File: config.mk
export PLATFORM = asap7
export DESIGN_NAME = trv32i_halt_monitor
export DESIGN_NICKNAME = d
export VERILOG_FILES = /design/src/rtl/trv32i_halt_monitor.sv
export SDC_FILE = /design/constraint.sdc
export NUM_CORES = 1
export LEC_CHECK = 0
export BUFFER_PORTS_ARGS = -buffer_cell BUFx2_ASAP7_75t_R
export CORE_UTILIZATION = 61
export CORNER = TC
export CTS_CLUSTER_DIAMETER = 25
export DETAILED_ROUTE_END_ITERATION = 10
export PLACE_DENSITY = 0.84
export SYNTH_ARGS = -nofsm -noshare
export SYNTH_HDL_FRONTEND = slang
export SYNTH_SLANG_ARGS = --single-unit
File: constraint.sdc
# times in ps, capacitances in fF
create_clock -name clk -period 1330 [get_ports clk]
set_input_delay 133 -clock clk [delete_from_list [all_inputs] [get_ports clk]]
set_output_delay 133 -clock clk [all_outputs]
set_load 1 [all_outputs]
File: src/rtl/trv32i_halt_monitor.sv
// End-of-test monitor for TRV32I: watches the fetch stream for ECALL, illegal
// opcodes, a stuck PC or a global timeout, drains, then latches a sticky status.
//
// state    | meaning
// ---------+---------------------------------------------------------------
// ST_RUN   | watching pc/inst for a terminating event, counting cycles
// ST_DRAIN | event captured, counting down the drain window, inputs ignored
// ST_DONE  | status latched; left only through rst or clr
module trv32i_halt_monitor #(
    parameter int                XLEN           = 32,
    parameter logic [XLEN-1:0]   END_INST       = XLEN'(32'h0000_0073),
    parameter int                DRAIN_CYCLES   = 4,
    parameter int                HANG_CYCLES    = 64,
    parameter int                TIMEOUT_CYCLES = 100000,
    parameter int                CNT_W          = 32
) (
    input  logic             clk,
    input  logic             rst,
    input  logic [XLEN-1:0]  pc,
    input  logic [XLEN-1:0]  inst,
    input  logic             inst_valid,
    input  logic             clr,
    output logic             done,
    output logic             pass,
    output logic [1:0]       fail_code,
    output logic [XLEN-1:0]  halt_pc,
    output logic [XLEN-1:0]  halt_inst,
    output logic [CNT_W-1:0] cycle_count
);

    typedef enum logic [1:0] {ST_RUN, ST_DRAIN, ST_DONE} state_t;

    localparam logic [1:0]       CAUSE_END     = 2'd0;
    localparam logic [1:0]       CAUSE_TIMEOUT = 2'd1;
    localparam logic [1:0]       CAUSE_ILLEGAL = 2'd2;
    localparam logic [1:0]       CAUSE_HANG    = 2'd3;
    localparam logic [31:0]      HANG_LAST     = 32'(HANG_CYCLES - 1);
    localparam logic [31:0]      DRAIN_LOAD    = 32'(DRAIN_CYCLES - 1);
    localparam logic [CNT_W-1:0] TMO_LAST      = CNT_W'(TIMEOUT_CYCLES - 1);

    state_t            state;
    logic [XLEN-1:0]   prev_pc;
    logic [XLEN-1:0]   prev_inst;
    logic              prev_valid;
    logic [31:0]       hang_cnt;
    logic [31:0]       drain_cnt;
    logic [1:0]        cause;

    logic              opcode_ok;
    logic              pc_same;
    logic              end_hit;
    logic              ill_hit;
    logic              hang_hit;
    logic              tmo_hit;
    logic              det;
    logic [1:0]        det_cause;
    logic [XLEN-1:0]   cap_pc;
    logic [XLEN-1:0]   cap_inst;
    logic              cnt_sat;

    always_comb begin
        opcode_ok = 1'b0;
        case (inst[6:2])
            5'b01101, 5'b00101, 5'b11011, 5'b11001, 5'b11000, 5'b00000,
            5'b01000, 5'b00100, 5'b01100, 5'b00011, 5'b11100: opcode_ok = 1'b1;
            default:                                         opcode_ok = 1'b0;
        endcase
    end

    assign pc_same  = prev_valid && (pc == prev_pc);
    assign end_hit  = inst_valid && (inst == END_INST);
    assign ill_hit  = inst_valid && ((inst[1:0] != 2'b11) || !opcode_ok);
    assign hang_hit = (HANG_CYCLES != 0) && inst_valid && pc_same && (hang_cnt == HANG_LAST);
    assign tmo_hit  = (TIMEOUT_CYCLES != 0) && (cycle_count == TMO_LAST);
    assign det      = end_hit || ill_hit || hang_hit || tmo_hit;
    assign cnt_sat  = &cycle_count;

    always_comb begin
        det_cause = CAUSE_TIMEOUT;
        if (end_hit)
            det_cause = CAUSE_END;
        else if (ill_hit)
            det_cause = CAUSE_ILLEGAL;
        else if (hang_hit)
            det_cause = CAUSE_HANG;
    end

    // A timeout on an idle cycle reports the last instruction actually fetched.
    assign cap_pc   = inst_valid ? pc   : prev_pc;
    assign cap_inst = inst_valid ? inst : prev_inst;

    always_ff @(posedge clk or posedge rst) begin
        if (rst) begin
            state       <= ST_RUN;
            prev_pc     <= '0;
            prev_inst   <= '0;
            prev_valid  <= 1'b0;
            hang_cnt    <= '0;
            drain_cnt   <= '0;
            cause       <= '0;
            done        <= 1'b0;
            pass        <= 1'b0;
            fail_code   <= '0;
            halt_pc     <= '0;
            halt_inst   <= '0;
            cycle_count <= '0;
        end else if (clr) begin
            state       <= ST_RUN;
            prev_pc     <= '0;
            prev_inst   <= '0;
            prev_valid  <= 1'b0;
            hang_cnt    <= '0;
            drain_cnt   <= '0;
            cause       <= '0;
            done        <= 1'b0;
            pass        <= 1'b0;
            fail_code   <= '0;
            halt_pc     <= '0;
            halt_inst   <= '0;
            cycle_count <= '0;
        end else begin
            case (state)
                ST_RUN: begin
                    if (!cnt_sat)
                        cycle_count <= cycle_count + 1'b1;
                    if (inst_valid) begin
                        prev_pc    <= pc;
                        prev_inst  <= inst;
                        prev_valid <= 1'b1;
                        hang_cnt   <= pc_same ? hang_cnt + 32'd1 : 32'd0;
                    end
                    if (det) begin
                        halt_pc   <= cap_pc;
                        halt_inst <= cap_inst;
                        cause     <= det_cause;
                        if (DRAIN_CYCLES == 0) begin
                            state     <= ST_DONE;
                            done      <= 1'b1;
                            pass      <= (det_cause == CAUSE_END);
                            fail_code <= det_cause;
                        end else begin
                            state     <= ST_DRAIN;
                            drain_cnt <= DRAIN_LOAD;
                        end
                    end
                end
                ST_DRAIN: begin
                    if (!cnt_sat)
                        cycle_count <= cycle_count + 1'b1;
                    if (drain_cnt == 32'd0) begin
                        state     <= ST_DONE;
                        done      <= 1'b1;
                        pass      <= (cause == CAUSE_END);
                        fail_code <= cause;
                    end else begin
                        drain_cnt <= drain_cnt - 32'd1;
                    end
                end
                ST_DONE: begin
                    state <= ST_DONE;
                end
                default: state <= ST_RUN;
            endcase
        end
    end

endmodule

### Word level (Yosys, flattened, before mapping)

Memory sizes are Yosys's and may differ from the RTL's.
Cells that the tools add are included.

* $add $sub $neg: 3
* equality and inequality tests: 11
* reduce and logical (&&, ||, !) cells: 28
* muxes and demuxes: 45

Operators by type and width (number)
* two-way mux 32 bit: 22
* adder 32 x 1 -> 32 bit, second input constant: 2
* case mux 32 bit (2 select lines): 1
* == test 32 x 17 -> 1 bit, second input constant: 1
* == test 32 bit: 1
* == test 32 x 6 -> 1 bit, second input constant: 1
* == test 32 x 7 -> 1 bit, second input constant: 1
* logical NOT 32 bit: 1
* AND reduction 32 bit: 1
* subtractor 32 x 1 -> 32 bit, second input constant: 1
* two-way mux 2 bit: 12
* nonzero test 2 bit: 6
* AND reduction 2 bit: 5
* two-way mux 1 bit: 9
* != test 3 bit, second input constant: 3
* case mux 2 bit (3 select lines): 1
* logical AND 1 bit: 5
* logical NOT 2 bit: 2
* logical OR 1 bit: 4
* != test 2 bit, second input constant: 2
* AND reduction 3 bit: 1
* nonzero test 3 bit: 1
* == test 2 x 1 -> 1 bit, second input constant: 1
* == test 2 bit, second input constant: 1
* 2 further kinds: 2

* register bits after elaboration: 233
* word-level logic and storage cells: 101
* output and inout bits: 100
* ROM bits: 32
* input port bits: 68
* memories: 1

Memories
* (name not given): words 32, bits a word 1, read ports 1, clocked after memory_dff 0, wr ports 0, line 63 `case (inst[6:2])`

### Longest topological paths before layout

Gate-level depths: netlist (run 1).

* word-level depth: 10
* gate-level depth with buffers: 10
* gate-level depth less buffers: 7

### Worst setup path after synthesis (run 1)

OpenSTA, ideal clock, no wires.

* path type: input to register
* start: in inst[10]
* end: reg state[0]
* buffers on the path: 2
* arrival time: 409.0 ps
* setup slack: 893.4 ps
* stages: 9
* path through: OR4x1 OR5x1 OR3x1 OR4x1 AND2x2 BUFx2 BUFx2 AO21x1 AOI211x1

* word-level cells in the longest chain between the ends: 7

Ends and longest elaborated chain
* from (decl): line 20 `input logic [XLEN-1:0] inst,`
* == test 32 x 7 -> 1 bit: line 71 `assign end_hit = inst_valid && (inst == END_INST);`
* logical AND 1 bit: line 71
* logical OR 1 bit (3 in a row): line 75 `assign det = end_hit || ill_hit || hang_hit || tmo_hit;`
* != test 3 bit (no source line)
* AND reduction 2 bit (no source line)
* to (signal assigned): line 94 `state <= ST_RUN;`
* to (signal assigned): line 108 `state <= ST_RUN;`
* to (signal assigned): line 137 `state <= ST_DONE;`
* to (decl): line 41 `state_t state;`

Every way passes these cells.
A chain may end at the register's enable or synchronous reset.

### Worst setup path after layout (run 1)

* start: in inst_valid
* end: reg halt_inst[0]

* word-level cells in the longest chain between the ends: 6

Ends and longest elaborated chain
* from (decl): line 21 `input logic inst_valid,`
* logical AND 1 bit, on equally long branches: line 71, 72, 73
* logical OR 1 bit or logical AND 1 bit (tied branches): line 75, 73
* logical OR 1 bit (2 in a row): line 75
* nonzero test 2 bit (no source line)
* AND reduction 2 bit (no source line)
* to (signal assigned): line 134 `halt_inst <= cap_inst;`
* to (decl): line 27 `output logic [XLEN-1:0] halt_inst,`

Parallel ways exist; a longest one is shown, timed or not. The select of a mux whose other input is x is not followed.

==> run metrics, run 1 <==
status finished, final reports clean; Clk Latency, worst-skew pair 104 ps; root buf cell BUFx4; Post-Synthesis Cells 1384; Reg2Reg Depth 8; Reg area 88.33 µm²; Final ANT Viol Nets 0; Crit path arrival time 689 ps; HP Class primary input to async pin; Worst path top cell family by delay compound AO/OA/AOI/OAI gates; reg-to-reg endpoint halt_inst[5]; gr usage total 12.37%; Worst setup SP type primary input; min cycle time layout 610.1 ps; crit path buf inv count 2; CTS resizes 0; fin crit share 45.87%; Die Height 19.92 µm; Reg clk slew, reported paths 16 ps; max-slew violations 0; routed wire length per instance 2.183 µm; R2R Setup Slk 720 ps; most frequent cells in the layout DFFASRHQNx1 (233), TIEHIx1 (233), INVx1 (172), BUFx2 (171), AO21x1 (108); core area 318.5 µm²; Antenna Cells 0; Cell variety after synth 39; Mapped Area 195.8 µm²; Area Overhead vs Synth 14.90%; Multi-input gate area 92.85 µm²; drt via density 7.850; FILL cells 1585; row count 66; grt ovf 0; number of port buffers 167; worst vdd ir 0.9884 mV; slowest CP cell OA31x2; fmax 1.639 GHz; Setup Skew 9.090 ps; Mean Syn Cell Area 0.1415 µm²; TritonCTS Sinks 233; ys flop type DFFASRHQNx1; Crit. End Element register; vias in the first global route 13139; Post-CTS Hold Buffers 0; Seq/Total Area, Yosys 45.10%; Post-CTS Setup Repair Bufs 0; Post-Place Worst Slack 615.5 ps; nets 1798; largest net degree at the start of global routing 137; crit path cell chain BUFx4, AND4x1, AND5x1, AND4x1, NAND3x1, OA31x2, AOI21x1, BUFx3, OA21x2; Leak 151.1 nW; Setup violations, final 0; share of layout cells above drive strength 1 27.14%; Final HPWL DP 2.790 mm; global-route wire length before repair 6.505 mm; Vias 14774; initial DRC count 578; GPL Wtd Cong 0.5879; max-cap violation count 0; Worst EP required 1409 ps; TritonCTS clock tree done; relative slew slack 20.60%; Fin Setup TNS 0 ps; Ports 168; Worst R2R Start cycle_count[16]; CP max stage delay 90 ps; Final Hold Vio Count 0; peak fanout along the critical path 72; Worst-Margin Slew 254.1 ps; Top cell by count, worst path AND4x1; 1st-pass router iterations 5; overall routed net length 4.108 mm; Bufs on Longest Clock Path 3; H-tree depth 1; DRC viols 0; RSZ-0062 raised after global routing no; die area 396.7 µm²; Yosys reg bits 233; die width 19.92 µm; Crit Path Class primary input to register; ys async rst share 100.0%; Cell Pwr Density 2689 nW/µm²; Initial Util 61.48%; Yosys Warn Count 1; total CTS buffers 28; fin worst setup slack 719.9 ps
==> worst register-to-register path: cells and delay by family, from the launching register on <==
kind / cells / stage delay (ps)
buffers and inverters: 1 / 80
DFF: 1 / 85
AOI/OAI and AO/OA: 4 / 288
and+or+nand+nor: 3 / 136
==> cells by family after synthesis <==
logic type	after synthesis	synth area share (%)
xor+xnor	29	2.383
compound gates	405	23.74
buf+inv	268	7.460
flops	233	45.10
simple gates	448	21.29
other cells	1	0.02234
==> report_power, final <==
group	total, mW	leakage (nW)	switching [mW]	internal [mW]
Clock	0.182	10.5	0.0755	0.107
Combinational	0.207	105	0.109	0.0978
Sequential	0.216	36.0	0.0246	0.191
==> stage by stage <==
stage / total power [mW] / util, % / instances / cell area [µm²] / hold WS [ps]
3_3_place_gp: 0.4192 / 67.79 / 1829 / 215.9 / 61.10
2_1_floorplan: 0.3859 / - / 1616 / 206.0 / 54.71
6_report: 0.6049 / 70.64 / 1882 / 225.0 / 49.18
3_5_place_dp: 0.4224 / 67.79 / 1829 / 215.9 / 60.60
4_1_cts: 0.6030 / 70.23 / 1879 / 223.7 / 49.41
5_1_grt: 0.6249 / 70.64 / 1882 / 225.0 / 44.84
==> per-layer routing <==
layer | wire length [µm] | global-route usage [%]
M4 | 639 | 3.354
M3 | 1987 | 24.04
M7 | 0 | 0
M5 | 143 | 2.573
M6 | 0 | 0
M2 | 1337 | 31.10
==> area by class of cell <==
| cell class | count | share of cell area, % |
|---|---|---|
| clock buffer | 44 | 3.253 |
| clock inverter | 6 | 0.2009 |
| inverter | 174 | 3.415 |
| multi-input combinational | 882 | 41.26 |
| sequential | 233 | 39.26 |
| tap | 132 | 1.711 |
| tie | 233 | 4.530 |
| timing repair buffer | 178 | 6.370 |
==> worst max path at each step <==
stage               startpoint            to  slack (ps)  cells after the start
2_1_floorplan              rst      cause[0]         556                      1
3_3_place_gp        inst_valid  halt_inst[0]         623                      9
3_5_place_dp        inst_valid  halt_inst[8]         616                      9
4_1_cts             inst_valid  halt_inst[5]         718                      9
5_1_grt        cycle_count[16]  halt_inst[5]         702                      8
6_report            inst_valid  halt_inst[0]         720                      9
==> sequential cells by signal (all words and copies together) (netlist names) <==
signal,count
prev_inst,32
prev_valid,1
prev_pc,32
drain_cnt,32
state,2
done,1
halt_pc,32
cycle_count,32
pass,1
hang_cnt,32
halt_inst,32
cause,2
fail_code,2
==> cells in the mapped netlist, drive strengths merged, types with 3 or more instances <==
master | count | area share (%)
AND5 | 10 | 0.68
AO21 | 109 | 4.9
INV | 174 | 3.9
OA21 | 81 | 4.2
XOR2 | 3 | 0.25
AO221 | 75 | 5.6
AOI21 | 9 | 0.54
OR2 | 18 | 0.80
OR5 | 16 | 0.95
NAND2 | 99 | 4.4
AO32 | 4 | 0.24
AO22 | 7 | 0.47
NOR3 | 6 | 0.49
OR4 | 35 | 1.8
AND2 | 36 | 1.6
BUF | 94 | 3.6
OA211 | 70 | 4.2
NAND3 | 3 | 0.25
AND3 | 64 | 2.9
OAI22 | 6 | 0.45
AND4 | 23 | 1.2
AOI211 | 7 | 0.63
DFFASRHQN | 233 | 45
XNOR2 | 26 | 2.1
OR3 | 46 | 2.1
OAI21 | 29 | 1.7
NOR2 | 92 | 4.1
OA31 | 3 | 0.34
No activity file was read; power rests on OpenSTA's default activity.
==> run 2: changes to the inputs <==
--- a/config.mk
+++ b/config.mk
@@ -6,11 +6,11 @@
 export NUM_CORES = 1
 export LEC_CHECK = 0
 export BUFFER_PORTS_ARGS = -buffer_cell BUFx2_ASAP7_75t_R
-export CORE_UTILIZATION = 61
+export CORE_UTILIZATION = 54
 export CORNER = TC
 export CTS_CLUSTER_DIAMETER = 25
 export DETAILED_ROUTE_END_ITERATION = 10
-export PLACE_DENSITY = 0.84
+export PLACE_DENSITY = 0.79
 export SYNTH_ARGS = -nofsm -noshare
 export SYNTH_HDL_FRONTEND = slang
 export SYNTH_SLANG_ARGS = --single-unit
==> constraint.sdc (replaced) <==
# times in ps, capacitances in fF
create_clock -name clk -period 540 [get_ports clk]
set_input_delay 54 -clock clk [delete_from_list [all_inputs] [get_ports clk]]
set_output_delay 54 -clock clk [all_outputs]
set_load 1 [all_outputs]
==> run 2 against run 1 <==
Power rose to 2.5 times the previous value. Clock skew rose by 2.5 ps. Hold slack worse by 44 ps. Largest power group unchanged.
==> run metrics, run 2 (synthesized netlist as in run 1, its figures left out) <==
status finished, final reports clean; max-slew violations 0; relative slew slack 21.60%; core area 359.3 µm²; nets 1921; initial DRC count 611; slowest CP cell DFFASRHQNx1; Bufs on Longest Clock Path 3; TritonCTS Sinks 233; Worst-Margin Slew 250.9 ps; crit path buf inv count 0; Worst setup SP type register; Clk Latency, worst-skew pair 104 ps; drt via density 7.672; R2R Setup Slk 95 ps; min cycle time layout 445.1 ps; RSZ-0062 raised after global routing no; TritonCTS clock tree done; Leak 159.1 nW; routed wire length per instance 2.194 µm; Crit Path Class register to register; Hold Worst Slack 5.209 ps; crit path cell chain AND4x1, AND5x1, AND5x2, AND3x1, OR2x2, AO21x2, AO221x1; FILL cells 1792; peak fanout along the critical path 30; Cell Pwr Density 6524 nW/µm²; fmax 2.247 GHz; HP Class primary input to register; total CTS buffers 28; Setup Skew 11.58 ps; Reg2Reg Depth 7; most frequent cells in the layout BUFx2 (293), DFFASRHQNx1 (233), TIEHIx1 (233), INVx1 (172), AO21x1 (108); grt ovf 0; root buf cell BUFx4; Final HPWL DP 2.917 mm; GPL Wtd Cong 0.5702; vias in the first global route 13798; Fin Setup TNS 0 ps; Worst path top cell family by delay simple AND/OR/NAND/NOR gates; WP depth 7; gr usage total 11.71%; Antenna Cells 0; DRC viols 0; CP max stage delay 77 ps; Ports 168; Setup violations, final 0; H-tree depth 1; largest net degree at the start of global routing 116; Worst EP required 621 ps; M4 Routed Length 632 µm; share of layout cells above drive strength 1 32.00%; Vias 15459; wl on M2 1.455 mm; Final Hold Vio Count 0; Hold Crit Depth 3; 1st-pass router iterations 4; number of port buffers 167; commonest non-fill, non-tap cell in the layout BUFx2; fin crit share 82.43%; Die Height 21.04 µm; Initial Util 54.51%; Area Overhead vs Synth 19.51%; overall routed net length 4.421 mm; die area 442.8 µm²; global-route wire length before repair 6.891 mm; worst vdd ir 2.545 mV; die width 21.04 µm; Crit path arrival time 526 ps; Reg clk slew, reported paths 16 ps; row count 70; max-cap violation count 0; DR WL M3 2.225 mm; Crit. End Element register; Final ANT Viol Nets 0
==> run 2: changes by cell type in the layout (fill, tap and decap cells not counted) <==
| cell | previous run | this run |
|---|---|---|
| BUFx3 | 6 | 13 |
| INVx4 | 2 | 0 |
| BUFx10 | 3 | 4 |
| BUFx6f | 2 | 3 |
| INVx6 | 0 | 1 |
| INVx3 | 6 | 2 |
| BUFx2 | 171 | 293 |
| BUFx24 | 4 | 2 |
| BUFx8 | 32 | 33 |
==> run 2: repair_timing <==
action	4_1_cts	5_1_grt
gates resized for setup	0	0
setup buffers	0	0
hold buffers	80	37
hold endpoints to repair	95	78
==> run 2: routing by layer <==
layer  vias up  GRT usage, %
M5           2         1.847
M7           -             0
M4         123         2.629
M3        1303         24.26
M1        5580             -
M2        8451         28.48
M6           0             0
==> run 2: power by group <==
part | total (mW) | switching (mW) | leakage (nW) | internal (mW)
clock | 0.468 | 0.186 | 10.9 | 0.282
sequential | 0.530 | 0.0593 | 36.0 | 0.470
combinational | 0.529 | 0.278 | 112 | 0.251
==> run 2: area by class of cell <==
cell class	count	area [µm²]	share of cell area (%)
inverter	174	7.713	3.296
sequential	233	88.33	37.74
tap	140	4.082	1.744
tie	233	10.19	4.355
clock inverter	1	0.07290	0.03115
clock buffer	51	8.063	3.445
timing repair buffer	301	22.74	9.718
multi-input combinational	882	92.85	39.67
==> run 2: through the flow <==
| stage | power (mW) | instances | setup slack, ps | util, % | instance area, µm² |
|---|---|---|---|---|---|
| floorplan | 0.9491 | 1616 | 159.3 | - | 206.0 |
| global placement | 1.037 | 1845 | 92.01 | 60.39 | 216.9 |
| detailed placement | 1.044 | 1845 | 86.82 | 60.39 | 216.9 |
| CTS | 1.518 | 1977 | 102.3 | 64.27 | 230.9 |
| global route | 1.576 | 2015 | 84.83 | 65.15 | 234.0 |
| finish | 1.527 | 2015 | 94.87 | 65.15 | 234.0 |
==> run 2: path summary, 6_finish.rpt <==
| kind | from | endpoint |
|---|---|---|
| min in group asynchronous | rst | drain_cnt[17] |
| setup / recovery | drain_cnt[14] | drain_cnt[29] |
| setup reg to reg | drain_cnt[14] | drain_cnt[29] |
| max in group asynchronous | rst | hang_cnt[8] |
| hold / removal | pc[20] | prev_pc[20] |
| hold reg to reg | halt_inst[4] | halt_inst[4] |
==> run 2: worst reg2reg max path, stage by stage (launching register included) <==
cell         delay, ps
DFFASRHQNx1         77
AND4x1              49
AND5x1              59
AND5x2              52
AND3x1              44
OR2x2               33
AO21x2              54
AO221x1             58
==> run 3: changes to the inputs <==
--- a/config.mk
+++ b/config.mk
@@ -6,11 +6,11 @@
 export NUM_CORES = 1
 export LEC_CHECK = 0
 export BUFFER_PORTS_ARGS = -buffer_cell BUFx2_ASAP7_75t_R
-export CORE_UTILIZATION = 54
+export CORE_UTILIZATION = 60
 export CORNER = TC
 export CTS_CLUSTER_DIAMETER = 25
 export DETAILED_ROUTE_END_ITERATION = 10
-export PLACE_DENSITY = 0.79
+export PLACE_DENSITY = 0.83
 export SYNTH_ARGS = -nofsm -noshare
 export SYNTH_HDL_FRONTEND = slang
 export SYNTH_SLANG_ARGS = --single-unit
==> constraint.sdc (replaced) <==
# times in ps, capacitances in fF
create_clock -name clk -period 445 [get_ports clk]
set_input_delay 44.5 -clock clk [delete_from_list [all_inputs] [get_ports clk]]
set_output_delay 44.5 -clock clk [all_outputs]
set_load 1 [all_outputs]
==> run 3 against run 2 <==
Fmax up 4.3%. Sequential power up 21%. Wire length up 1.5%. Worst setup slack worse by 77 ps. Global-route usage up 1.5 points. Clock-buffer cell count down 5. Critical path type unchanged. Critical endpoint is now hang_cnt[16]. Largest cell class unchanged.
==> run metrics, run 3 (synthesized netlist as in run 1, its figures left out) <==
status finished, final reports clean; Internal Power 1.179 mW; max-cap violation count 0; 1st-pass router iterations 4; Combinational Power Share 36.4%; Post-Place Worst Slack 29.40 ps; min cycle time layout 426.6 ps; RSZ-0062 raised after global routing no; number of port buffers 167; DRC viols 0; global-route wire length before repair 7.134 mm; core area 321.4 µm²; Die Height 20.07 µm; total CTS buffers 28; Vias 15839; row count 66; die width 20.07 µm; fin worst setup slack 18.37 ps; Crit. End Element register; gr usage total 13.18%; relative slew slack 3.613%; H-tree depth 1; fin util 73.28%; Final Hold Vio Count 0; FILL cells 1497; Fin Setup TNS 0 ps; Reg clk slew, reported paths 16 ps; crit path buf inv count 1; TritonCTS clock tree done; Leak 161.8 nW; CTS resizes 0; Seq pwr share 35.4%; fmax 2.344 GHz; Worst path top cell family by delay simple AND/OR/NAND/NOR gates; max-slew violations 0; Final HPWL DP 2.949 mm; Setup violations, final 0; most frequent cells in the layout BUFx2 (304), DFFASRHQNx1 (233), TIEHIx1 (233), INVx1 (172), AO21x1 (108); grt ovf 0; crit path cell chain XNOR2x2, OR5x1, OR3x1, OR5x1, NOR2x2, BUFx6f, AND4x1, OR3x1; Final ANT Viol Nets 0; PnR Total Power 1.812 mW; Antenna Cells 0; nets 1956; wl on M2 1.470 mm; HP Class primary input to register; sw frac 34.93%; Post-CTS Setup Repair Bufs 0; largest net degree at the start of global routing 102; Ports 168; Placed Area 218.9 µm²; Crit path arrival time 506 ps; routed wire length per instance 2.202 µm; TritonCTS Sinks 233; Bufs on Longest Clock Path 3; share of layout cells above drive strength 1 33.07%; drt via density 7.776; DR WL M3 2.223 mm; root buf cell BUFx4; CP max stage delay 77 ps; fin area 235.5 µm²; Worst-Margin Slew 308.4 ps; Initial Util 60.93%; worst vdd ir 2.969 mV; commonest non-fill, non-tap cell in the layout BUFx2; peak fanout along the critical path 11; Setup Skew 7.866 ps; GPL Wtd Cong 0.5802; initial DRC count 687; M4 Routed Length 650 µm; Clk Latency, worst-skew pair 101 ps; overall routed net length 4.486 mm; slowest CP cell OR5x1; Crit Path Class register to register; die area 402.6 µm²; sw power 0.6328 mW; fin crit share 95.87%; Cell Pwr Density 7692 nW/µm²; vias in the first global route 14185; Worst setup SP type register; clock share of power 28.2%; Worst EP required 524 ps; Area Overhead vs Synth 20.27%
[run 3: worst min-delay path, stage by stage]
cell and delay [ps]:
BUFx2 19, AND2x2 21, AO21x1 18, AO22x1 20
[run 3: area by class of cell]
class / instances / area [µm²] / share of cell area, %
multi-input combinational: 882 / 92.85 / 39.42
sequential: 233 / 88.33 / 37.50
timing repair buffer: 336 / 25.50 / 10.83
tie: 233 / 10.19 / 4.327
inverter: 174 / 7.713 / 3.275
clock buffer: 46 / 7.013 / 2.978
tap: 132 / 3.849 / 1.634
clock inverter: 1 / 0.07290 / 0.03095
[run 3: final timing paths]
path,startpoint,end,slack (ps),cells after the start
worst max-delay path,prev_pc[9],hang_cnt[16],18,8
worst min-delay path,inst[6],prev_inst[6],10,4
worst max register to register,prev_pc[9],hang_cnt[16],18,8
worst min register to register,halt_inst[4],halt_inst[4],57,1
max in group asynchronous,rst,halt_pc[9],286,6
min in group asynchronous,rst,drain_cnt[23],18,5
[run 3: what timing repair did]
| action | 4_1_cts | 5_1_grt |
|---|---|---|
| setup endpoints to repair | 0 | 0 |
| hold buffers | 128 | 2 |
| hold endpoints to repair | 145 | 5 |
[run 3: per-layer routing]
layer	share of wire, %	vias to the layer above	GRT usage [%]
M1	-	5646	-
M2	33	8602	31.95
M3	50	1449	27.33
M4	14	138	2.636
M5	3.1	2	2.539
M6	0	2	0
M7	0.067	-	0.06937
[run 3: power groups by stage]
stage / combinational, mW / sequential (mW) / clock (mW)
6_report: 0.659 / 0.641 / 0.512
4_1_cts: 0.650 / 0.640 / 0.512
5_1_grt: 0.687 / 0.646 / 0.535
3_3_place_gp: 0.619 / 0.647 / 0
3_5_place_dp: 0.629 / 0.649 / 0
2_1_floorplan: 0.507 / 0.644 / 0
[run 3: through the flow]
step / hold slack, ps / std cells
6_report: 9.510 / 2037
5_1_grt: 3.507 / 2037
4_1_cts: 0.5335 / 2035
3_5_place_dp: 57.65 / 1860
3_3_place_gp: 56.66 / 1860
2_1_floorplan: 54.71 / 1616
